This run uses the IHP SG13G2 PDK with a modified .lib file. The gates' delay, capacitance and power values were changed, so the results differ from those of the original IHP SG13G2. The other PDK files (.lef, .gds, wire RC) are unchanged.

===== config.mk =====
export PLATFORM = ihp-sg13g2
export DESIGN_NAME = paddle_input_ctrl
export DESIGN_NICKNAME = d
export VERILOG_FILES = /design/src/rtl/paddle_input_ctrl.sv
export SDC_FILE = /design/constraint.sdc
export NUM_CORES = 1
export LEC_CHECK = 0
export ABC_AREA = 1
export ABC_CLOCK_PERIOD_IN_PS = 1950
export BUFFER_PORTS_ARGS = -buffer_cell sg13g2_buf_2
export CAP_MARGIN = 0
export CORE_MARGIN = 22
export CORE_UTILIZATION = 49
export CTS_BUF_LIST = sg13g2_buf_16
export DETAILED_ROUTE_END_ITERATION = 8
export GPL_TIMING_DRIVEN = 0
export HOLD_SLACK_MARGIN = 0.02
export LIB_FILES = /design/modified/sg13g2_stdcell_typ_1p20V_25C.lib
export PLACE_DENSITY = 0.67
export SYNTH_ARGS = -nofsm -noshare
export SYNTH_HDL_FRONTEND = slang
export SYNTH_SLANG_ARGS = --single-unit

===== constraint.sdc =====
create_clock -name clk -period 1.95 [get_ports clk]
set_input_delay 0.195 -clock clk [delete_from_list [all_inputs] [get_ports clk]]
set_output_delay 0.195 -clock clk [all_outputs]
set_load 0.01 [all_outputs]

===== src/rtl/paddle_input_ctrl.sv =====
// Paddle input conditioning: per-button synchroniser and debouncer, then a
// per-player step generator with press-and-hold auto-repeat and cancellation.
module paddle_input_ctrl #(
  parameter int DEBOUNCE_CYCLES = 500000,
  parameter int REPEAT_DELAY    = 12500000,
  parameter int REPEAT_PERIOD   = 1250000,
  parameter int CNT_W           = 24
) (
  input  logic       clk,
  input  logic       reset_n,
  input  logic [3:0] req_raw,
  output logic [3:0] pressed,
  output logic [1:0] step_up,
  output logic [1:0] step_down
);

  typedef enum logic [1:0] {IDLE, DELAY, REPEAT} state_t;
  typedef enum logic [1:0] {DIR_NONE, DIR_UP, DIR_DOWN} dir_t;

  localparam logic [CNT_W-1:0] DB_LAST = CNT_W'(DEBOUNCE_CYCLES - 1);
  localparam logic [CNT_W-1:0] RD_LAST = CNT_W'(REPEAT_DELAY - 1);
  localparam logic [CNT_W-1:0] RP_LAST = CNT_W'(REPEAT_PERIOD - 1);
  localparam logic [CNT_W-1:0] CNT_ONE = CNT_W'(1);

  logic [3:0] s1, s2;

  // NOTE: sequential state uses non-blocking assignments so every flop samples pre-edge values.
  always_ff @(posedge clk or negedge reset_n) begin
    if (!reset_n) begin
      s1 <= '0;
      s2 <= '0;
    end else begin
      s1 <= req_raw;
      s2 <= s1;
    end
  end

  for (genvar b = 0; b < 4; b++) begin : g_db
    logic [CNT_W-1:0] cnt;
    logic             level;

    // Any disagreement shorter than DEBOUNCE_CYCLES resets the count and is lost.
    always_ff @(posedge clk or negedge reset_n) begin
      if (!reset_n) begin
        cnt   <= '0;
        level <= 1'b0;
      end else if (s2[b] == level) begin
        cnt <= '0;
      end else if (cnt == DB_LAST) begin
        cnt   <= '0;
        level <= s2[b];
      end else begin
        cnt <= cnt + CNT_ONE;
      end
    end

    assign pressed[b] = level;
  end

  for (genvar p = 0; p < 2; p++) begin : g_player
    state_t           state_q, state_d;
    dir_t             dir, last_q, last_d;
    logic [CNT_W-1:0] timer_q, timer_d;
    logic             fire, up_d, dn_d, up_q, dn_q;

    // Opposing requests cancel: only a single pressed direction counts.
    always_comb begin
      // NOTE: every combinational output gets a default first so no latch is inferred.
      dir = DIR_NONE;
      case ({pressed[2*p+1], pressed[2*p]})
        2'b01:   dir = DIR_UP;
        2'b10:   dir = DIR_DOWN;
        default: dir = DIR_NONE;
      endcase
    end

    always_ff @(posedge clk or negedge reset_n) begin
      if (!reset_n) begin
        state_q <= IDLE;
        last_q  <= DIR_NONE;
        timer_q <= '0;
        up_q    <= 1'b0;
        dn_q    <= 1'b0;
      end else begin
        state_q <= state_d;
        last_q  <= last_d;
        timer_q <= timer_d;
        up_q    <= up_d;
        dn_q    <= dn_d;
      end
    end

    always_comb begin
      state_d = state_q;
      last_d  = last_q;
      timer_d = timer_q;
      case (state_q)
        IDLE: begin
          if (dir != DIR_NONE) begin
            state_d = DELAY;
            last_d  = dir;
            timer_d = '0;
          end
        end
        DELAY: begin
          if (dir == DIR_NONE) begin
            state_d = IDLE;
            timer_d = '0;
          end else if (dir != last_q) begin
            last_d  = dir;
            timer_d = '0;
          end else if (timer_q == RD_LAST) begin
            state_d = REPEAT;
            timer_d = '0;
          end else begin
            timer_d = timer_q + CNT_ONE;
          end
        end
        REPEAT: begin
          if (dir == DIR_NONE) begin
            state_d = IDLE;
            timer_d = '0;
          end else if (dir != last_q) begin
            state_d = DELAY;
            last_d  = dir;
            timer_d = '0;
          end else if (timer_q == RP_LAST) begin
            timer_d = '0;
          end else begin
            timer_d = timer_q + CNT_ONE;
          end
        end
        default: begin
          state_d = IDLE;
          last_d  = DIR_NONE;
          timer_d = '0;
        end
      endcase
    end

    // A pulse always carries the current direction, so up and down are exclusive.
    always_comb begin
      fire = 1'b0;
      case (state_q)
        IDLE:    fire = (dir != DIR_NONE);
        DELAY:   fire = (dir != DIR_NONE) && ((dir != last_q) || (timer_q == RD_LAST));
        REPEAT:  fire = (dir != DIR_NONE) && ((dir != last_q) || (timer_q == RP_LAST));
        default: fire = 1'b0;
      endcase
      up_d = fire && (dir == DIR_UP);
      dn_d = fire && (dir == DIR_DOWN);
    end

    assign step_up[p]   = up_q;
    assign step_down[p] = dn_q;
  end

endmodule


===== ihp-sg13g2_excerpts/config.mk =====
# Some lines of ihp-sg13g2/config.mk
# A value set with ?= is a default, which the design's own settings replace.
export DONT_USE_CELLS += \
sg13g2_lgcp_1 \
sg13g2_sighold \
sg13g2_slgcp_1 \
sg13g2_dfrbp_2
export IO_PLACER_V ?= Metal2
export IO_PLACER_H ?= Metal3
export CORE_MARGIN ?= 17.5
export PLACE_DENSITY ?= 0.65
export MIN_ROUTING_LAYER    ?= Metal2
export MAX_ROUTING_LAYER    ?= Metal5

===== ihp-sg13g2_excerpts/tech.lef =====
# Some lines of ihp-sg13g2/lef/sg13g2_tech.lef
LAYER Metal1
  TYPE ROUTING ;
  DIRECTION HORIZONTAL ;
  PITCH 0.42 ;
  WIDTH 0.16 ;
END Metal1
LAYER Metal2
  TYPE ROUTING ;
  DIRECTION VERTICAL ;
  PITCH 0.48 ;
  WIDTH 0.20 ;
END Metal2
LAYER Metal3
  TYPE ROUTING ;
  DIRECTION HORIZONTAL ;
  PITCH 0.42 ;
  WIDTH 0.20 ;
END Metal3
LAYER Metal4
  TYPE ROUTING ;
  DIRECTION VERTICAL ;
  PITCH 0.48 ;
  WIDTH 0.20 ;
END Metal4
LAYER Metal5
  TYPE ROUTING ;
  DIRECTION HORIZONTAL ;
  PITCH 0.42 ;
  WIDTH 0.20 ;
END Metal5
# Some lines of ihp-sg13g2/lef/sg13g2_stdcell.lef
SITE CoreSite
  CLASS CORE ;
  SIZE 0.48 BY 3.78 ;
END CoreSite

===== ihp-sg13g2_excerpts/setRC.tcl =====
# Some lines of ihp-sg13g2/setRC.tcl
# kohm/um and pF/um, for estimates until the routed wires are extracted.
set_layer_rc -layer Metal2 -resistance 2.53519E-03 -capacitance 1.69121E-04
set_layer_rc -layer Metal3 -resistance 1.54329E-03 -capacitance 1.82832E-04
set_layer_rc -layer Metal4 -resistance 6.31424E-04 -capacitance 1.66454E-04
set_layer_rc -layer Metal5 -resistance 6.84051E-04 -capacitance 8.57431E-05
set_wire_rc -signal -resistance 2.07259E-03 -capacitance 1.73072E-04
set_wire_rc -clock -resistance 2.48603E-03 -capacitance 1.44812E-04

===== ihp-sg13g2_excerpts/modified/cells.lib =====
/* modified .lib: these are not the original PDK's values */
/* An excerpt, not the whole library; the values are the modified ones that the flow read. Cells:
   for some kinds of gate, the type with the most instances after synthesis (run 1). Some cells of
   the worst setup path after synthesis (run 1) are included. Some of that path's arcs have their
   delay table, with only the index points near the path's slews and loads. Of an arc's conditions,
   only those that set its delay on the path are kept. The other tables are samples, cut to their
   first index points. Everything else is left out. */
/* /design/modified/sg13g2_stdcell_typ_1p20V_25C.lib (modified) */
library (sg13g2_stdcell_typ_1p20V_25C) {
  delay_model : table_lookup;
  capacitive_load_unit (1,pf);
  leakage_power_unit : "1pW";
  time_unit : "1ns";
  voltage_unit : "1V";
  nom_voltage : 1.2;
  power_lut_template (POWER_7x7ds1) {
    variable_1 : input_transition_time;
    variable_2 : total_output_net_capacitance;
  }
  lu_table_template (TIMING_DELAY_7x7ds1) {
    variable_1 : input_net_transition;
    variable_2 : total_output_net_capacitance;
  }
  power_lut_template (passive_POWER_7x1ds1) {
    variable_1 : input_transition_time;
  }
  cell (sg13g2_a21oi_1) {
    area : 9.072;
    cell_leakage_power : 85.8578;
    pin (Y) {
      direction : "output";
      function : "!((A1*A2)+B1)";
      max_capacitance : 0.3;
      timing () {
        related_pin : "A1";
        timing_sense : negative_unate;
        timing_type : combinational;
        cell_rise (TIMING_DELAY_7x7ds1) {
          index_1 ("0.0186, 0.0966, 0.174");
          index_2 ("0.001, 0.0234, 0.039");
          values ( \
            "0.032368, 0.123305, 0.185428", \
            "0.050127, 0.145702, 0.208117", \
            "0.0598483, 0.164532, 0.227741" \
          );
        }
      }
    }
    pin (A1) {
      direction : "input";
      capacitance : 0.00397837;
    }
    pin (A2) {
      direction : "input";
      capacitance : 0.00402533;
    }
    pin (B1) {
      direction : "input";
      capacitance : 0.00379934;
    }
  }
  cell (sg13g2_and3_1) {
    area : 12.7008;
    cell_leakage_power : 90.9304;
    pin (X) {
      direction : "output";
      function : "(A*B*C)";
      max_capacitance : 0.3;
      timing () {
        related_pin : "A";
        timing_sense : positive_unate;
        timing_type : combinational;
        cell_rise (TIMING_DELAY_7x7ds1) {
          index_1 ("0.0186, 0.0966");
          index_2 ("0.001, 0.0234");
          values ( \
            "0.0916984, 0.168818", \
            "0.124134, 0.201774" \
          );
        }
      }
    }
    pin (A) {
      direction : "input";
      capacitance : 0.00266251;
    }
    pin (B) {
      direction : "input";
      capacitance : 0.00264013;
    }
    pin (C) {
      direction : "input";
      capacitance : 0.0026486;
    }
  }
  cell (sg13g2_buf_1) {
    area : 7.2576;
    cell_leakage_power : 144.515;
    pin (X) {
      direction : "output";
      function : "A";
      max_capacitance : 0.3;
      timing () {
        related_pin : "A";
        timing_sense : positive_unate;
        timing_type : combinational;
        cell_rise (TIMING_DELAY_7x7ds1) {
          index_1 ("0.0186, 0.0966");
          index_2 ("0.001, 0.0234");
          values ( \
            "0.0472159, 0.109549", \
            "0.0788256, 0.141767" \
          );
        }
      }
    }
    pin (A) {
      direction : "input";
      capacitance : 0.00269343;
    }
  }
  cell (sg13g2_dfrbpq_1) {
    area : 48.9888;
    cell_leakage_power : 336.941;
    pin (Q) {
      direction : "output";
      function : "IQ";
      max_capacitance : 0.3;
      timing () {
        related_pin : "CLK";
        timing_sense : non_unate;
        timing_type : rising_edge;
        cell_rise (TIMING_DELAY_7x7ds1) {
          index_1 ("0.0186, 0.0966, 0.174");
          index_2 ("0.001, 0.0234");
          values ( \
            "0.112545, 0.15952", \
            "0.139596, 0.186985", \
            "0.158077, 0.20538" \
          );
        }
      }
    }
    pin (CLK) {
      direction : "input";
      capacitance : 0.00337901;
      internal_power () {
        rise_power (passive_POWER_7x1ds1) {
          index_1 ("0.0186, 0.0966, 0.174");
          values ( \
            "0.0104945, 0.0101275, 0.0101526" \
          );
        }
      }
    }
    pin (D) {
      direction : "input";
      capacitance : 0.00173194;
    }
    pin (RESET_B) {
      direction : "input";
      capacitance : 0.00620573;
    }
    ff (IQ,IQN) {
      clear : "RESET_B'";
      clocked_on : "CLK";
      next_state : "D";
    }
  }
  cell (sg13g2_inv_1) {
    area : 5.4432;
    cell_leakage_power : 46.6224;
    pin (Y) {
      direction : "output";
      function : "!(A)";
      max_capacitance : 0.3;
      timing () {
        related_pin : "A";
        timing_sense : negative_unate;
        timing_type : combinational;
        cell_rise (TIMING_DELAY_7x7ds1) {
          index_1 ("0.0186, 0.0966");
          index_2 ("0.001, 0.0234, 0.039");
          values ( \
            "0.01748, 0.0721624, 0.108916", \
            "0.0338584, 0.108272, 0.146491" \
          );
        }
      }
      internal_power () {
        related_pin : "A";
        rise_power (POWER_7x7ds1) {
          index_1 ("0.0186, 0.0966, 0.174");
          index_2 ("0.001, 0.0234, 0.039");
          values ( \
            "0.00176131, 0.00226493, 0.00225801", \
            "0.00176079, 0.00198459, 0.00207351", \
            "0.00197362, 0.00191997, 0.00197369" \
          );
        }
      }
    }
    pin (A) {
      direction : "input";
      capacitance : 0.00324022;
    }
  }
  cell (sg13g2_mux2_1) {
    area : 18.144;
    cell_leakage_power : 169.974;
    pin (X) {
      direction : "output";
      function : "(!S*A0)+(S*A1)";
      max_capacitance : 0.3;
      timing () {
        related_pin : "A0";
        timing_sense : positive_unate;
        timing_type : combinational;
        cell_rise (TIMING_DELAY_7x7ds1) {
          index_1 ("0.0186, 0.0966");
          index_2 ("0.001, 0.0234");
          values ( \
            "0.0692086, 0.131073", \
            "0.100319, 0.162475" \
          );
        }
      }
    }
    pin (A0) {
      direction : "input";
      capacitance : 0.00361472;
    }
    pin (A1) {
      direction : "input";
      capacitance : 0.00374999;
    }
    pin (S) {
      direction : "input";
      capacitance : 0.0065654;
    }
  }
  cell (sg13g2_nand2_1) {
    area : 7.2576;
    cell_leakage_power : 64.9965;
    pin (Y) {
      direction : "output";
      function : "!(A*B)";
      max_capacitance : 0.3;
    }
    pin (A) {
      direction : "input";
      capacitance : 0.00328996;
    }
    pin (B) {
      direction : "input";
      capacitance : 0.00339506;
    }
  }
  cell (sg13g2_nand2_2) {
    area : 10.8864;
    pin (Y) {
      direction : "output";
      function : "!(A*B)";
      max_capacitance : 0.6;
      timing () {
        related_pin : "A";
        timing_sense : negative_unate;
        timing_type : combinational;
        cell_fall (TIMING_DELAY_7x7ds1) {
          index_1 ("0.0186, 0.0966, 0.174");
          index_2 ("0.001, 0.0468, 0.078");
          values ( \
            "0.0224848, 0.104074, 0.157938", \
            "0.039418, 0.137607, 0.192125", \
            "0.0489721, 0.166733, 0.224595" \
          );
        }
      }
    }
    pin (A) {
      direction : "input";
      capacitance : 0.00637445;
    }
    pin (B) {
      direction : "input";
      capacitance : 0.00651297;
    }
  }
  cell (sg13g2_nand4_1) {
    area : 10.8864;
    pin (Y) {
      direction : "output";
      function : "!(A*B*C*D)";
      max_capacitance : 0.3;
      timing () {
        related_pin : "A";
        timing_sense : negative_unate;
        timing_type : combinational;
        cell_fall (TIMING_DELAY_7x7ds1) {
          index_1 ("0.0186, 0.0966, 0.174");
          index_2 ("0.001, 0.0234");
          values ( \
            "0.0462852, 0.19133", \
            "0.0674599, 0.218296", \
            "0.0823794, 0.245223" \
          );
        }
      }
    }
    pin (A) {
      direction : "input";
      capacitance : 0.00327297;
    }
    pin (B) {
      direction : "input";
      capacitance : 0.00343179;
    }
    pin (C) {
      direction : "input";
      capacitance : 0.00345314;
    }
    pin (D) {
      direction : "input";
      capacitance : 0.00341925;
    }
  }
  cell (sg13g2_nor2_1) {
    area : 7.2576;
    cell_leakage_power : 93.7036;
    pin (Y) {
      direction : "output";
      function : "!(A+B)";
      max_capacitance : 0.3;
      internal_power () {
        related_pin : "B";
        rise_power (POWER_7x7ds1) {
          index_1 ("0.0186, 0.0966, 0.174");
          index_2 ("0.001, 0.0234, 0.039");
          values ( \
            "0.00294143, 0.0034916, 0.0034949", \
            "0.00283158, 0.00315806, 0.00320483", \
            "0.0030345, 0.00312893, 0.003154" \
          );
        }
      }
    }
    pin (A) {
      direction : "input";
      capacitance : 0.0040137;
    }
    pin (B) {
      direction : "input";
      capacitance : 0.00385316;
    }
  }
  cell (sg13g2_nor2b_1) {
    area : 9.072;
    pin (Y) {
      direction : "output";
      function : "!(A+!B_N)";
      max_capacitance : 0.3;
      timing () {
        related_pin : "A";
        timing_sense : negative_unate;
        timing_type : combinational;
        cell_rise (TIMING_DELAY_7x7ds1) {
          index_1 ("0.0186, 0.0966");
          index_2 ("0.001, 0.0234");
          values ( \
            "0.0271979, 0.129428", \
            "0.0448557, 0.156587" \
          );
        }
      }
    }
    pin (A) {
      direction : "input";
      capacitance : 0.00385899;
    }
    pin (B_N) {
      direction : "input";
      capacitance : 0.00299103;
    }
  }
  cell (sg13g2_nor2b_2) {
    area : 12.7008;
    pin (Y) {
      direction : "output";
      function : "!(A+!B_N)";
      max_capacitance : 0.6;
      timing () {
        related_pin : "A";
        timing_sense : negative_unate;
        timing_type : combinational;
        cell_rise (TIMING_DELAY_7x7ds1) {
          index_1 ("0.0186, 0.0966, 0.174");
          index_2 ("0.001, 0.0468");
          values ( \
            "0.0236559, 0.128527", \
            "0.0395051, 0.155727", \
            "0.0475115, 0.181583" \
          );
        }
      }
    }
    pin (A) {
      direction : "input";
      capacitance : 0.00748658;
    }
    pin (B_N) {
      direction : "input";
      capacitance : 0.00353822;
    }
  }
  cell (sg13g2_nor3_2) {
    area : 16.3296;
    pin (Y) {
      direction : "output";
      function : "!(A+B+C)";
      max_capacitance : 0.6;
      timing () {
        related_pin : "C";
        timing_sense : negative_unate;
        timing_type : combinational;
        cell_rise (TIMING_DELAY_7x7ds1) {
          index_1 ("0.0186, 0.0966, 0.174, 0.3294");
          index_2 ("0.001, 0.0468");
          values ( \
            "0.0356494, 0.195215", \
            "0.0535361, 0.217786", \
            "0.0645191, 0.241355", \
            "0.0796088, 0.287062" \
          );
        }
      }
    }
    pin (A) {
      direction : "input";
      capacitance : 0.00760279;
    }
    pin (B) {
      direction : "input";
      capacitance : 0.00759238;
    }
    pin (C) {
      direction : "input";
      capacitance : 0.00735484;
    }
  }
  cell (sg13g2_o21ai_1) {
    area : 9.072;
    cell_leakage_power : 91.1808;
    pin (Y) {
      direction : "output";
      function : "!((A1+A2)*B1)";
      max_capacitance : 0.3;
      timing () {
        related_pin : "A1";
        timing_sense : negative_unate;
        timing_type : combinational;
        cell_rise (TIMING_DELAY_7x7ds1) {
          index_1 ("0.0186, 0.0966");
          index_2 ("0.001, 0.0234, 0.039");
          values ( \
            "0.0601573, 0.201264, 0.297886", \
            "0.0858135, 0.230429, 0.327305" \
          );
        }
      }
    }
    pin (A1) {
      direction : "input";
      capacitance : 0.00306811;
    }
    pin (A2) {
      direction : "input";
      capacitance : 0.00303995;
    }
    pin (B1) {
      direction : "input";
      capacitance : 0.00292076;
    }
  }
  cell (sg13g2_or4_1) {
    area : 14.5152;
    cell_leakage_power : 147.69;
    pin (X) {
      direction : "output";
      function : "(A+B+C+D)";
      max_capacitance : 0.3;
      timing () {
        related_pin : "A";
        timing_sense : positive_unate;
        timing_type : combinational;
        cell_rise (TIMING_DELAY_7x7ds1) {
          index_1 ("0.0186, 0.0966");
          index_2 ("0.001, 0.0234");
          values ( \
            "0.072954, 0.148166", \
            "0.11948, 0.194527" \
          );
        }
      }
    }
    pin (A) {
      direction : "input";
      capacitance : 0.00230319;
    }
    pin (B) {
      direction : "input";
      capacitance : 0.00222246;
    }
    pin (C) {
      direction : "input";
      capacitance : 0.00219331;
    }
    pin (D) {
      direction : "input";
      capacitance : 0.00212024;
    }
  }
  cell (sg13g2_xnor2_1) {
    area : 14.5152;
    cell_leakage_power : 185.029;
    pin (Y) {
      direction : "output";
      function : "!(A^B)";
      max_capacitance : 0.3;
      timing () {
        related_pin : "B";
        timing_sense : positive_unate;
        timing_type : combinational;
        when : "A";
        cell_fall (TIMING_DELAY_7x7ds1) {
          index_1 ("0.0966, 0.174, 0.3294");
          index_2 ("0.001, 0.0234, 0.039");
          values ( \
            "0.071731, 0.136358, 0.180409", \
            "0.0860761, 0.151502, 0.195538", \
            "0.106643, 0.17389, 0.217813" \
          );
        }
      }
    }
    pin (A) {
      direction : "input";
      capacitance : 0.00528448;
    }
    pin (B) {
      direction : "input";
      capacitance : 0.00478301;
    }
  }
}

The following results are with the modified .lib, not the original.
### After elaboration in Yosys (flattened, before gate mapping)

Cells that the tools add are included.

* bits in registers: 168
* output and inout bits: 8
* word-level logic and storage cells: 146

* add/sub/neg operators: 6
* equal/unequal tests: 38
* muxes and demuxes: 50
* bitwise logic cells: 4
* reduce and logical (&&, ||, !) cells: 28

Operators by type and width (count)
* 24-bit two-way mux: 22
* 24-bit by 1-bit adder with 24-bit output, second input constant: 6
* 24-bit one-hot mux with 3 select lines: 2
* 24-bit by 19-bit == test with 1-bit output, second input constant: 4
* 24-bit by 21-bit == test with 1-bit output, second input constant: 2
* 24-bit == test, second input constant: 2
* 2-bit two-way mux: 18
* 3-bit != test, second input constant: 6
* 2-bit one-hot mux with 2 select lines: 4
* 2-bit by 1-bit == test with 1-bit output, second input constant: 6
* 2-bit == test, second input constant: 6
* 2-bit one-hot mux with 3 select lines: 2
* 1-bit logical AND: 8
* 2-bit zero test: 4
* 2-bit != test, second input constant: 4
* 2-bit AND reduction: 4
* 4-bit AND reduction: 2
* 1-bit one-hot mux with 3 select lines: 2
* 3-bit AND reduction: 2
* 1-bit == test: 4
* 1-bit logical OR: 4
* 2-bit by 1-bit != test with 1-bit output, second input constant: 2
* 2-bit != test: 2
* 1-bit inverter: 4
* other kinds (2): 4

### Longest topological paths before layout

Gate-level depths: netlist (run 1).

* depth after elaboration: 7
* depth in mapped cells: 19
* depth with buffers taken out: 19

### Least setup slack after synthesis (run 1)

No wires, ideal clock.

* path type: flip-flop to flip-flop
* from: register g_db[1].cnt[0]
* to: register g_db[1].cnt[23]
* setup time: 0.085 ns
* arrival time: 1.288 ns
* data required time: 1.865 ns
* setup slack: 0.577 ns
* cell stages (with the launch flop): 12
* path buffers: 0
* path through: dfrbpq_1 > nand2_2 > nor3_2 > nand4_1 > nor2b_2 > nand4_1 > nor3_2 > nand4_1 > nor3_2 > nand4_1 > xnor2_1 > nor2b_1

* cells in the longest elaborated chain, start to end: 3
* elaborated cells on any way between the ends: 4
* those cells by class: add/sub (1); eq/ne (1); mux (2)

Ends and longest elaborated chain
* start: declaration: line 39 `logic [CNT_W-1:0] cnt;`
* start signal: assignment: line 53 `cnt <= cnt + CNT_ONE;`
* 24-bit by 1-bit adder with 24-bit output / 24-bit by 19-bit == test with 1-bit output (equally long branches): line 53, 49
* 24-bit two-way mux (*): line 49 `end else if (cnt == DB_LAST) begin`
* 24-bit two-way mux (*): line 47 `end else if (s2[b] == level) begin`

Every way passes the cells marked *; elsewhere a longest branch is shown, timed or not.
A chain may end at the register's enable or synchronous reset.

### Worst setup path after layout (run 1)

* from: register g_db[1].cnt[1]
* to: register g_db[1].cnt[22]

Same word-level chain as after synthesis.

### The excerpt's cells in the synthesized netlist (run 1)

Cells by type
* nor2_1: count 182, area 1320.9 um^2
* dfrbpq_1: count 168, area 8230.1 um^2
* inv_1: count 160, area 870.9 um^2
* nand2_1: count 85, area 616.9 um^2
* nand4_1: count 29, area 315.7 um^2
* o21ai_1: count 29, area 263.1 um^2
* nor2b_1: count 26, area 235.9 um^2
* a21oi_1: count 22, area 199.6 um^2
* buf_1: count 14, area 101.6 um^2
* nor3_2: count 9, area 147.0 um^2
* xnor2_1: count 9, area 130.6 um^2
* nor2b_2: count 8, area 101.6 um^2
* nand2_2: count 7, area 76.2 um^2
* and3_1: count 4, area 50.8 um^2
* mux2_1: count 3, area 54.4 um^2
* or4_1: count 1, area 14.5 um^2
* other types (11): count 202, area 1946.6 um^2
* total: count 958, area 14676.5 um^2

### Worst setup path after synthesis (run 1), arc by arc

No wires, ideal clock.

* path type: flip-flop to flip-flop
* launch clock arrival: 0.0000 ns

Arcs
* dfrbpq_1: timing arc CLK->Q, edge in and out rise->rise, slew at the input 0.0000 ns, load capacitance 0.0144 pF, cell delay 0.1342 ns, output arrival 0.1342 ns
* nand2_2: timing arc A->Y, edge in and out rise->fall, slew at the input 0.0495 ns, load capacitance 0.0141 pF, cell delay 0.0543 ns, output arrival 0.1885 ns
* nor3_2: timing arc C->Y, edge in and out fall->rise, slew at the input 0.0471 ns, load capacitance 0.0146 pF, cell delay 0.0900 ns, output arrival 0.2785 ns
* nand4_1: timing arc A->Y, edge in and out rise->fall, slew at the input 0.0995 ns, load capacitance 0.0105 pF, cell delay 0.1319 ns, output arrival 0.4104 ns
* nor2b_2: timing arc A->Y, edge in and out fall->rise, slew at the input 0.1270 ns, load capacitance 0.0145 pF, cell delay 0.0790 ns, output arrival 0.4895 ns
* nand4_1: timing arc A->Y, edge in and out rise->fall, slew at the input 0.0718 ns, load capacitance 0.0141 pF, cell delay 0.1476 ns, output arrival 0.6371 ns
* nor3_2: timing arc C->Y, edge in and out fall->rise, slew at the input 0.1542 ns, load capacitance 0.0146 pF, cell delay 0.1132 ns, output arrival 0.7503 ns
* nand4_1: timing arc A->Y, edge in and out rise->fall, slew at the input 0.1100 ns, load capacitance 0.0178 pF, cell delay 0.1849 ns, output arrival 0.9352 ns
* nor3_2: timing arc C->Y, edge in and out fall->rise, slew at the input 0.1871 ns, load capacitance 0.0146 pF, cell delay 0.1190 ns, output arrival 1.0541 ns
* nand4_1: timing arc A->Y, edge in and out rise->fall, slew at the input 0.1134 ns, load capacitance 0.0079 pF, cell delay 0.1183 ns, output arrival 1.1724 ns
* xnor2_1: timing arc B->Y, edge in and out fall->fall, slew at the input 0.1086 ns, load capacitance 0.0038 pF, cell delay 0.0819 ns, output arrival 1.2543 ns
* nor2b_1: timing arc A->Y, edge in and out fall->rise, slew at the input 0.0309 ns, load capacitance 0.0017 pF, cell delay 0.0333 ns, output arrival 1.2877 ns

* arrival time: 1.2877 ns
* data required time: 1.8649 ns
* setup slack: 0.5773 ns

The following results are with the modified .lib, not the original.
==> flow_summary.json, run 1 <==
{
  "dieArea_sq_um": 47100,
  "fin_skew_ns": 0.0287,
  "criticalPathCategory": "reg -> reg",
  "start_util_pct": 49.9,
  "drt_iter0_drc": 276,
  "violations": "max-fanout violations",
  "synthMuxAreaShare_pct": 0.371,
  "first_pass_iters": 4,
  "core-area_sq_um": 29400,
  "cts_tree": "built",
  "fin_crit_sh_pct": 84.1,
  "hold_violations": 0,
  "pwr-share-comb_pct": 1.2,
  "drtAntennaViolNets": 0,
  "synth-main-ff-cell": "dfrbpq_1",
  "clockBufferDepth": 3,
  "seqPwrFrac_pct": 43.7,
  "nets": 1068,
  "ctsHtreeMaxLevel": 5,
  "drv_fanout": 1,
  "whs_ns": 0.140,
  "netlist_top_cells_area": "dfrbpq_1 (56%), nor2_1 (9.0%), nor3_1 (8.1%), inv_1 (5.9%), nand2_1 (4.2%)",
  "gp_congestion": 0.476,
  "overflow": 0,
  "cap_violations": 0,
  "clock_latency_ns": 0.30,
  "design_area_sq_um": 17400,
  "intPower_w": 0.00862,
  "route.detailed.drc": 0,
  "synth_xor_area_share_pct": 1.29,
  "startpoint": "g_db[1].cnt[1]",
  "drive_above_1_share_pct": 8.24,
  "avgViaCountPerCell": 5.95,
  "max_freq_ghz": 0.610,
  "clkPwrFrac_pct": 55.1,
  "final_max_slew_viol_count": 0,
  "postRouteWirelength_um": 21900,
  "grt_use_total_pct": 6.46,
  "clkTransAtPathRegs_ns": 0.02,
  "clock-sinks": 168,
  "seq_area_frac_synth_pct": 56.1,
  "syn-instance-count": 958,
  "ys_ff_latch": 168,
  "die_w_um": 217,
  "grt_pass1_vias": 6507,
  "rsz0062_at_grt": "no",
  "slew_headroom_pct": 87.2,
  "crit_required_ns": 2.13,
  "antenna_cells": 0,
  "synth.most_common_cell": "nor2_1",
  "hp-start": "s1[2]",
  "cts_made_buffers": 49,
  "hpwl_um": 15700,
  "syn_nets": 964,
  "avgSynthCellArea_sq_um": 15.3,
  "wire_per_inst_um": 20.5,
  "synth_area_sq_um": 14700,
  "path_cells": "nand2_2 -> nor3_2 -> nand4_1 -> nor2b_2 -> nand4_1 -> nor3_2 -> nand4_1 -> nor3_2 -> nand2_1 -> nor2_2 -> nor2_1 -> nor3_1",
  "hold_buffers": 4,
  "grt_pass1_wl_um": 37000,
  "status": "finished, violations left",
  "slowest_delay_ns": 0.23,
  "worstPathMaxFanout": 4,
  "synth_top_cell_area_share_pct": 56.1,
  "ir_drop_mv": 13.7,
  "vias": 6355,
  "p_switching_w": 0.00160,
  "power_leakage_nw": 786,
  "cts_resized": 0,
  "arrival_ns": 1.82,
  "swShare_pct": 15.7,
  "die_y_um": 217,
  "power.density_nw_per_um2": 588,
  "yosys.area_share.simple_pct": 31.6,
  "yosysWarningCount": 1,
  "area_delta_synth_final_pct": 18.5,
  "root_buffer": "buf_16",
  "tightestPinTransition_ns": 0.321,
  "setup_viol": 0,
  "start_kind": "flip-flop",
  "period_minus_slack_ns": 1.64,
  "hp-class": "reg -> reg",
  "n_tap_cell": 0,
  "slowest_stage": "nand4_1",
  "end_kind": "flip-flop",
  "synth_compound_area_share_pct": 4.05,
  "grt_max_degree": 17,
  "synth.distinct_cells": 27,
  "place_area_sq_um": 15100,
  "antenna_found_initial": 0,
  "synth_comb_area_leader": "simple AND/OR/NAND/NOR gates",
  "timing.rr.start": "g_db[1].cnt[1]",
  "rows": 45,
  "io_buffer_count": 13,
  "cts_setup_buffers": 0,
  "synth_top_area_cell": "dfrbpq_1",
  "yosys-top-cells-count": "nor2_1 (182), dfrbpq_1 (168), inv_1 (160), nor3_1 (131), nand2_1 (85)",
  "ios": 14
}
power groups by stage:
| stage | combinational [W] | clock (W) | sequential (W) |
|---|---|---|---|
| 3_5_place_dp | 0.000123 | 0 | 0.00450 |
| 6_report | 0.000126 | 0.00563 | 0.00447 |
| 2_1_floorplan | 0.0000384 | 0 | 0.00450 |
| 4_1_cts | 0.000130 | 0.00567 | 0.00447 |
| 3_3_place_gp | 0.000101 | 0 | 0.00452 |
| 5_1_grt | 0.000143 | 0.00584 | 0.00447 |
worst paths after layout:
check                      slack, ns               to  cells past startpoint
max reg2reg                     0.31  g_db[1].cnt[22]                     12
min                             0.14            s2[2]                      0
min reg2reg                     0.14            s2[2]                      0
max in group asynchronous       0.92   g_db[1].cnt[0]                      5
min in group asynchronous       0.42  g_db[0].cnt[21]                      3
max                             0.31  g_db[1].cnt[22]                     12
cells in the final DEF (no fill, tap or decap), types with 2 or more instances in the layout:
| cell | Yosys | routed |
|---|---|---|
| nand2_1 | 85 | 85 |
| mux2_1 | 3 | 3 |
| nand3_1 | 19 | 19 |
| nor2_1 | 182 | 182 |
| and3_1 | 4 | 4 |
| a21o_1 | 3 | 3 |
| nor2b_1 | 26 | 26 |
| o21ai_1 | 29 | 29 |
| dfrbpq_1 | 168 | 168 |
| nor2b_2 | 8 | 8 |
| nor3_1 | 131 | 131 |
| buf_2 | 0 | 13 |
| a21oi_1 | 22 | 22 |
| buf_16 | 0 | 49 |
| nand2b_1 | 9 | 9 |
| inv_1 | 160 | 168 |
| nor3_2 | 9 | 9 |
| dlygate4sd3_1 | 0 | 4 |
| xor2_1 | 4 | 4 |
| nand4_1 | 29 | 29 |
| nand2_2 | 7 | 7 |
| xnor2_1 | 9 | 9 |
| buf_1 | 14 | 50 |
| a22oi_1 | 6 | 6 |
| a221oi_1 | 2 | 2 |
| nor4_1 | 25 | 25 |
per-layer routing:
metal | vias to the layer above | part of all wire [%] | wire length [um] | GRT usage (%)
Metal1 | 3478 | - | - | -
Metal2 | 2773 | 54 | 11800 | 16.0
Metal3 | 102 | 44 | 9600 | 10.4
Metal4 | 2 | 2.2 | 490 | 0.0746
Metal5 | - | 0.055 | 12 | 0
area by class of cell:
class | instances | area, sq um
buffer | 14 | 102
clock buffer | 49 | 2220
clock inverter | 8 | 43.5
fill | 1490 | 12000
inverter | 160 | 871
multi-input combinational | 616 | 5470
sequential | 168 | 8230
timing repair buffer | 53 | 445
cell families (layout without fill, tap and decap cells):
group / after synthesis / count (layout)
XOR/XNOR: 13 / 13
AND/OR/NAND/NOR: 538 / 538
flip-flops: 168 / 168
multiplexers: 3 / 3
buffers and inverters: 174 / 284
AO/OA/AOI/OAI: 62 / 62
through the flow:
stage	TNS [ns]	std cells	total power (W)	util, %	worst slack, ns
2_1_floorplan	0	958	0.00454	-	0.577
3_3_place_gp	-94.14	971	0.00462	50.3	-0.631
3_5_place_dp	0	1007	0.00462	51.2	0.355
4_1_cts	0	1068	0.0103	59.2	0.309
5_1_grt	0	1068	0.0105	59.2	0.0583
6_report	0	1068	0.0102	59.2	0.310
state kept, by name, indices dropped and copies added, names as in the netlist:
signal / cells
g_player.state_q: 4
s2: 4
g_player.timer_q: 48
g_player.dn_q: 2
s1: 4
g_db.cnt: 96
g_player.up_q: 2
g_db.level: 4
g_player.last_q: 4
critical path: cells and delay by family (launching register included):
family / cells / cell delay [ns]
DFF: 1 / 0.14
and+or+nand+nor: 12 / 1.39
Note: power is estimated with default switching activity, not from simulation.
==> run 2, diff against run 1 <==
--- a/config.mk
+++ b/config.mk
@@ -6,7 +6,7 @@
 export NUM_CORES = 1
 export LEC_CHECK = 0
 export ABC_AREA = 1
-export ABC_CLOCK_PERIOD_IN_PS = 1950
+export ABC_CLOCK_PERIOD_IN_PS = 1600
 export BUFFER_PORTS_ARGS = -buffer_cell sg13g2_buf_2
 export CAP_MARGIN = 0
 export CORE_MARGIN = 22
==> constraint.sdc (replaced) <==
create_clock -name clk -period 1.6 [get_ports clk]
set_input_delay 0.16 -clock clk [delete_from_list [all_inputs] [get_ports clk]]
set_output_delay 0.16 -clock clk [all_outputs]
set_load 0.01 [all_outputs]
The following results are with the modified .lib, not the original.
==> run 2 against run 1 <==
The run ends with max-fanout violations, negative setup slack unresolved. Largest power group unchanged. Critical path type unchanged. Clock power grew 22%. Hold slack is essentially flat. Register-to-register slack lost 0.34 ns.
==> flow_summary.json, run 2 (synthesized netlist as in run 1, its figures left out) <==
{
  "gp_congestion": 0.476,
  "top_regs": "g_db.cnt: 96 flops, g_player.timer_q: 48 flops",
  "overflow": 0,
  "grt_max_degree": 17,
  "crit_required_ns": 1.81,
  "violations": "max-fanout violations, negative setup slack",
  "first_pass_iters": 5,
  "final_max_slew_viol_count": 0,
  "period_minus_slack_ns": 1.63,
  "cap_violations": 0,
  "power.density_nw_per_um2": 698,
  "grt_pass1_vias": 6508,
  "hp-class": "reg -> reg",
  "fin_crit_sh_pct": 102,
  "layout_common_cells": "nor2_1 (179), inv_1 (166), dfrbpq_1 (164)",
  "ios": 14,
  "postRouteWirelength_um": 23200,
  "drt_iter0_drc": 285,
  "ir_drop_mv": 17.3,
  "drtAntennaViolNets": 0,
  "n_tap_cell": 0,
  "fin_skew_ns": 0.0270,
  "wire_per_inst_um": 20.7,
  "criticalPathCategory": "reg -> reg",
  "root_buffer": "buf_16",
  "rows": 45,
  "regMostFlops": "g_db.cnt",
  "ctsHtreeMaxLevel": 5,
  "setup_viol": 1,
  "io_buffer_count": 13,
  "grt_use_total_pct": 6.48,
  "clock_latency_ns": 0.30,
  "layout_commonest_cell": "nor2_1",
  "die_y_um": 217,
  "worstPathMaxFanout": 2,
  "tightestPinTransition_ns": 0.310,
  "arrival_ns": 1.84,
  "dieArea_sq_um": 47100,
  "cts_made_buffers": 49,
  "start_util_pct": 49.9,
  "setup-tns-final_ns": -0.0295,
  "n_fill_cell": 1473,
  "hpwl_um": 15700,
  "start_kind": "flip-flop",
  "die_w_um": 217,
  "worst_slack_ns": -0.0295,
  "antenna_cells": 0,
  "avgViaCountPerCell": 5.91,
  "vias": 6637,
  "slew_headroom_pct": 87.6,
  "clkTransAtPathRegs_ns": 0.02,
  "hold_violations": 0,
  "rsz0062_at_grt": "yes",
  "antenna_found_initial": 0,
  "end_kind": "flip-flop",
  "final_cells": 1123,
  "largest_register_ffs": 96,
  "grt_pass1_wl_um": 37000,
  "cts_tree": "built",
  "clock-sinks": 168,
  "nets": 1123,
  "route.detailed.drc": 0,
  "area_delta_synth_final_pct": 22.1,
  "clockBufferDepth": 3,
  "placed_cells": 1007,
  "status": "finished, violations left",
  "drive_above_1_share_pct": 10.4,
  "max_freq_ghz": 0.614,
  "drv_fanout": 1,
  "post-route-util_pct": 60.9,
  "core-area_sq_um": 29400,
  "power_leakage_nw": 763
}
## run 2: cell types whose count changed in the layout (fill, tap and decap cells not counted), moves of 3 or more
| cell | change |
|---|---|
| buf_1 | +53 |
| nor3_1 | -8 |
| nor3_2 | +8 |
| nand2_1 | -7 |
| nand2_2 | +7 |
| dfrbpq_1 | -4 |
| dfrbpq_2 | +4 |
| nor2_1 | -3 |
| nor2_2 | +3 |
## run 2: what timing repair did
| item | CTS | global route |
|---|---|---|
| hold buffers | 4 | 0 |
| pin swaps | 2 | 34 |
| setup buffers | 2 | 54 |
| resized for setup | 2 | 26 |
| hold endpoints to repair | 4 | 0 |
| endpoints found under the setup margin | 4 | 35 |
## run 2: per-layer routing
metal	wire length [um]	part of all wire, %	vias to the layer above	GRT usage [%]
Metal1	-	-	3580	-
Metal5	7	0.030	-	0
Metal4	705	3.0	2	0.0746
Metal3	9900	43	129	10.4
Metal2	12600	54	2926	16.1
## run 2: area by class of cell
cell class / count / area, sq um / area share (%)
buffer: 14 / 102 / 0.567
clock buffer: 49 / 2220 / 12.4
clock inverter: 8 / 43.5 / 0.243
inverter: 160 / 875 / 4.88
multi-input combinational: 616 / 5590 / 31.2
sequential: 168 / 8240 / 46.0
timing repair buffer: 108 / 847 / 4.73
## run 2: critical path: stages, from the launching register on
cell and delay (ns):
dfrbpq_2 0.13, buf_1 0.06, buf_1 0.08, buf_1 0.07, buf_1 0.06, buf_1 0.07
buf_1 0.07, buf_1 0.06, buf_1 0.06, buf_1 0.07, buf_1 0.08, buf_1 0.07
buf_1 0.07, buf_1 0.08, buf_1 0.08, buf_1 0.06, buf_1 0.06, buf_1 0.06
buf_1 0.06, buf_1 0.06, nor2_1 0.04, nor3_2 0.07
## run 2: power by group
group	switching [W]	internal, W
Sequential	0.0000129	0.00544
Combinational	0.000124	0.0000563
Clock	0.00184	0.00503
## run 2: path summary, 6_finish.rpt
kind,start,endpoint,slack [ns],depth (start not counted)
hold reg to reg,s1[1],s2[1],0.14,0
hold / removal,s1[1],s2[1],0.14,0
setup / recovery,g_db[0].cnt[1],g_db[0].cnt[1],-0.03,21
min in group asynchronous,reset_n,g_db[0].cnt[21],0.39,3
setup reg to reg,g_db[0].cnt[1],g_db[0].cnt[1],-0.03,21
max in group asynchronous,reset_n,g_player[1].timer_q[19],0.60,5
## run 2: stage by stage
step	hold slack (ns)	total power [W]	worst slack (ns)	cell area [sq um]
after floorplan	0.132	0.00553	0.227	14700
after global placement	0.132	0.00563	-0.946	14800
after detailed placement	0.134	0.00563	0.00547	15100
after CTS	0.130	0.0125	0.00555	17400
after global routing	0.140	0.0128	-0.160	17900
final	0.139	0.0125	-0.0295	17900
==> run 3, diff against run 2 <==
--- a/config.mk
+++ b/config.mk
@@ -6,7 +6,7 @@
 export NUM_CORES = 1
 export LEC_CHECK = 0
 export ABC_AREA = 1
-export ABC_CLOCK_PERIOD_IN_PS = 1600
+export ABC_CLOCK_PERIOD_IN_PS = 2100
 export BUFFER_PORTS_ARGS = -buffer_cell sg13g2_buf_2
 export CAP_MARGIN = 0
 export CORE_MARGIN = 22
@@ -16,7 +16,7 @@
 export GPL_TIMING_DRIVEN = 0
 export HOLD_SLACK_MARGIN = 0.02
 export LIB_FILES = /design/modified/sg13g2_stdcell_typ_1p20V_25C.lib
-export PLACE_DENSITY = 0.67
+export PLACE_DENSITY_LB_ADDON = 0.2
 export SYNTH_ARGS = -nofsm -noshare
 export SYNTH_HDL_FRONTEND = slang
 export SYNTH_SLANG_ARGS = --single-unit
==> constraint.sdc (replaced) <==
create_clock -name clk -period 2.1 [get_ports clk]
set_input_delay 0.21 -clock clk [delete_from_list [all_inputs] [get_ports clk]]
set_output_delay 0.21 -clock clk [all_outputs]
set_load 0.01 [all_outputs]
The following results are with the modified .lib, not the original.
==> run 3 against run 2 <==
Die area stayed put. Critical path type unchanged. Global-route usage is 0.051 points lower. Non-clock buffer count is 57 lower. The run ends with max-fanout violations unresolved.
==> flow_summary.json, run 3 (synthesized netlist as in run 1, its figures left out) <==
{
  "setup_viol": 0,
  "drt_iter0_drc": 279,
  "grt_pass1_wl_um": 37100,
  "n_tap_cell": 0,
  "metal3_length_um": 9640,
  "cts_resized": 0,
  "rr_worst_depth": 11,
  "cap_violations": 0,
  "rows": 45,
  "ios": 14,
  "hp-class": "reg -> reg",
  "cts_made_buffers": 49,
  "top_regs": "g_db.cnt: 96 flops, g_player.timer_q: 48 flops",
  "nets": 1066,
  "regMostFlops": "g_db.cnt",
  "startpoint": "g_db[1].cnt[0]",
  "slew_headroom_pct": 88.0,
  "fin_crit_sh_pct": 76.0,
  "start_kind": "flip-flop",
  "grt_pass1_vias": 6380,
  "antenna_found_initial": 0,
  "criticalPathCategory": "reg -> reg",
  "crit_path_end": "g_db[1].cnt[23]",
  "drv_fanout": 1,
  "rsz0062_at_grt": "no",
  "vias": 6287,
  "final_max_slew_viol_count": 0,
  "power_leakage_nw": 787,
  "hold_violations": 0,
  "overflow": 0,
  "tightestPinTransition_ns": 0.301,
  "clock_latency_ns": 0.29,
  "timing.rr.start": "g_db[1].cnt[0]",
  "drtAntennaViolNets": 0,
  "cts_tree": "built",
  "worstPathMaxFanout": 4,
  "timing.rr.end": "g_db[1].cnt[23]",
  "hpwl_um": 16100,
  "setup-tns-final_ns": 0,
  "drive_above_1_share_pct": 8.26,
  "ctsHtreeMaxLevel": 5,
  "arrival_ns": 1.80,
  "area_delta_synth_final_pct": 18.4,
  "violations": "max-fanout violations",
  "grt_use_total_pct": 6.43,
  "ir_drop_mv": 6.39,
  "whs_ns": 0.136,
  "finalPower_w": 0.00950,
  "layout_commonest_cell": "nor2_1",
  "max_freq_ghz": 0.626,
  "clkTransAtPathRegs_ns": 0.02,
  "dieArea_sq_um": 47100,
  "die_w_um": 217,
  "route.detailed.drc": 0,
  "gp_congestion": 0.481,
  "clockBufferDepth": 3,
  "postRouteWirelength_um": 22000,
  "dr_wl_metal4_um": 364,
  "clock-sinks": 168,
  "layout_common_cells": "nor2_1 (182), inv_1 (168), dfrbpq_1 (168)",
  "core-area_sq_um": 29400,
  "antenna_cells": 0,
  "drt-metal2-wl_um": 12000,
  "crit_required_ns": 2.30,
  "status": "finished, violations left",
  "period_minus_slack_ns": 1.60,
  "start_util_pct": 49.9,
  "io_buffer_count": 13,
  "largest_register_ffs": 96,
  "wire_per_inst_um": 20.7,
  "grt_max_degree": 17,
  "power.density_nw_per_um2": 547,
  "min_path_cells": 0,
  "end_kind": "flip-flop",
  "root_buffer": "buf_16",
  "die_y_um": 217,
  "avgViaCountPerCell": 5.90,
  "rrSetupSlack_ns": 0.50,
  "n_fill_cell": 1485,
  "first_pass_iters": 4,
  "fin_skew_ns": 0.00849
}
## run 3: changes by cell type in the layout (fill, tap and decap cells not counted), moves of 3 or more
cell and delta:
nand2_2 -7, dfrbpq_1 +4, buf_1 -55, nor3_2 -8, nor2_1 +3, nor2_2 -3
nor3_1 +8, dfrbpq_2 -4, nand2_1 +7
## run 3: cell type report
cell class                 instances  area (sq um)  share of cell area (%)
multi-input combinational        616          5470                    31.5
clock inverter                     8          43.5                   0.251
buffer                            14           102                   0.585
clock buffer                      49          2220                    12.8
inverter                         160           871                    5.01
timing repair buffer              51           430                    2.48
sequential                       168          8230                    47.4
## run 3: routing by layer
metal	global-route usage, %	share of wire, %
Metal2	16.1	55
Metal3	10.2	44
Metal4	0	1.7
Metal5	0	0
## run 3: worst min path at each step
stage / endpoint / slack [ns] / from
2_1_floorplan: s2[0] / 0.13 / s1[0]
3_3_place_gp: s2[1] / 0.13 / s1[1]
3_5_place_dp: s2[2] / 0.13 / s1[2]
4_1_cts: s2[3] / 0.13 / s1[3]
5_1_grt: s2[2] / 0.14 / s1[2]
6_report: s2[2] / 0.14 / s1[2]
## run 3: stage by stage
step                      util [%]  worst slack [ns]  std cells  cell area, sq um
after CTS                     59.1             0.444       1066             17400
after global routing          59.1             0.322       1066             17400
final                         59.1             0.503       1066             17400
after detailed placement      51.2             0.472       1005             15000
after global placement        50.3            -0.498        971             14800
after floorplan                  -             0.727        958             14700
## run 3: power breakdown
part           internal [W]  switching [W]
registers           0.00414     0.00000958
logic             0.0000310      0.0000851
clock network       0.00383        0.00140
total               0.00800        0.00149
## run 3: repair_timing
action / CTS / global route
hold buffers: 4 / 0
endpoints found under the hold margin: 4 / 0
setup buffers: 0 / 0
## run 3: worst max-delay path, stage by stage, from the launching register on
cell and delay [ns]:
dfrbpq_1 0.15, nand2_2 0.06, nor3_2 0.10, nand4_1 0.15
nor2b_2 0.09, nand4_1 0.18, nor3_2 0.14, nand4_1 0.22
nor3_2 0.14, nand4_1 0.15, xnor2_1 0.09, nor2b_1 0.04
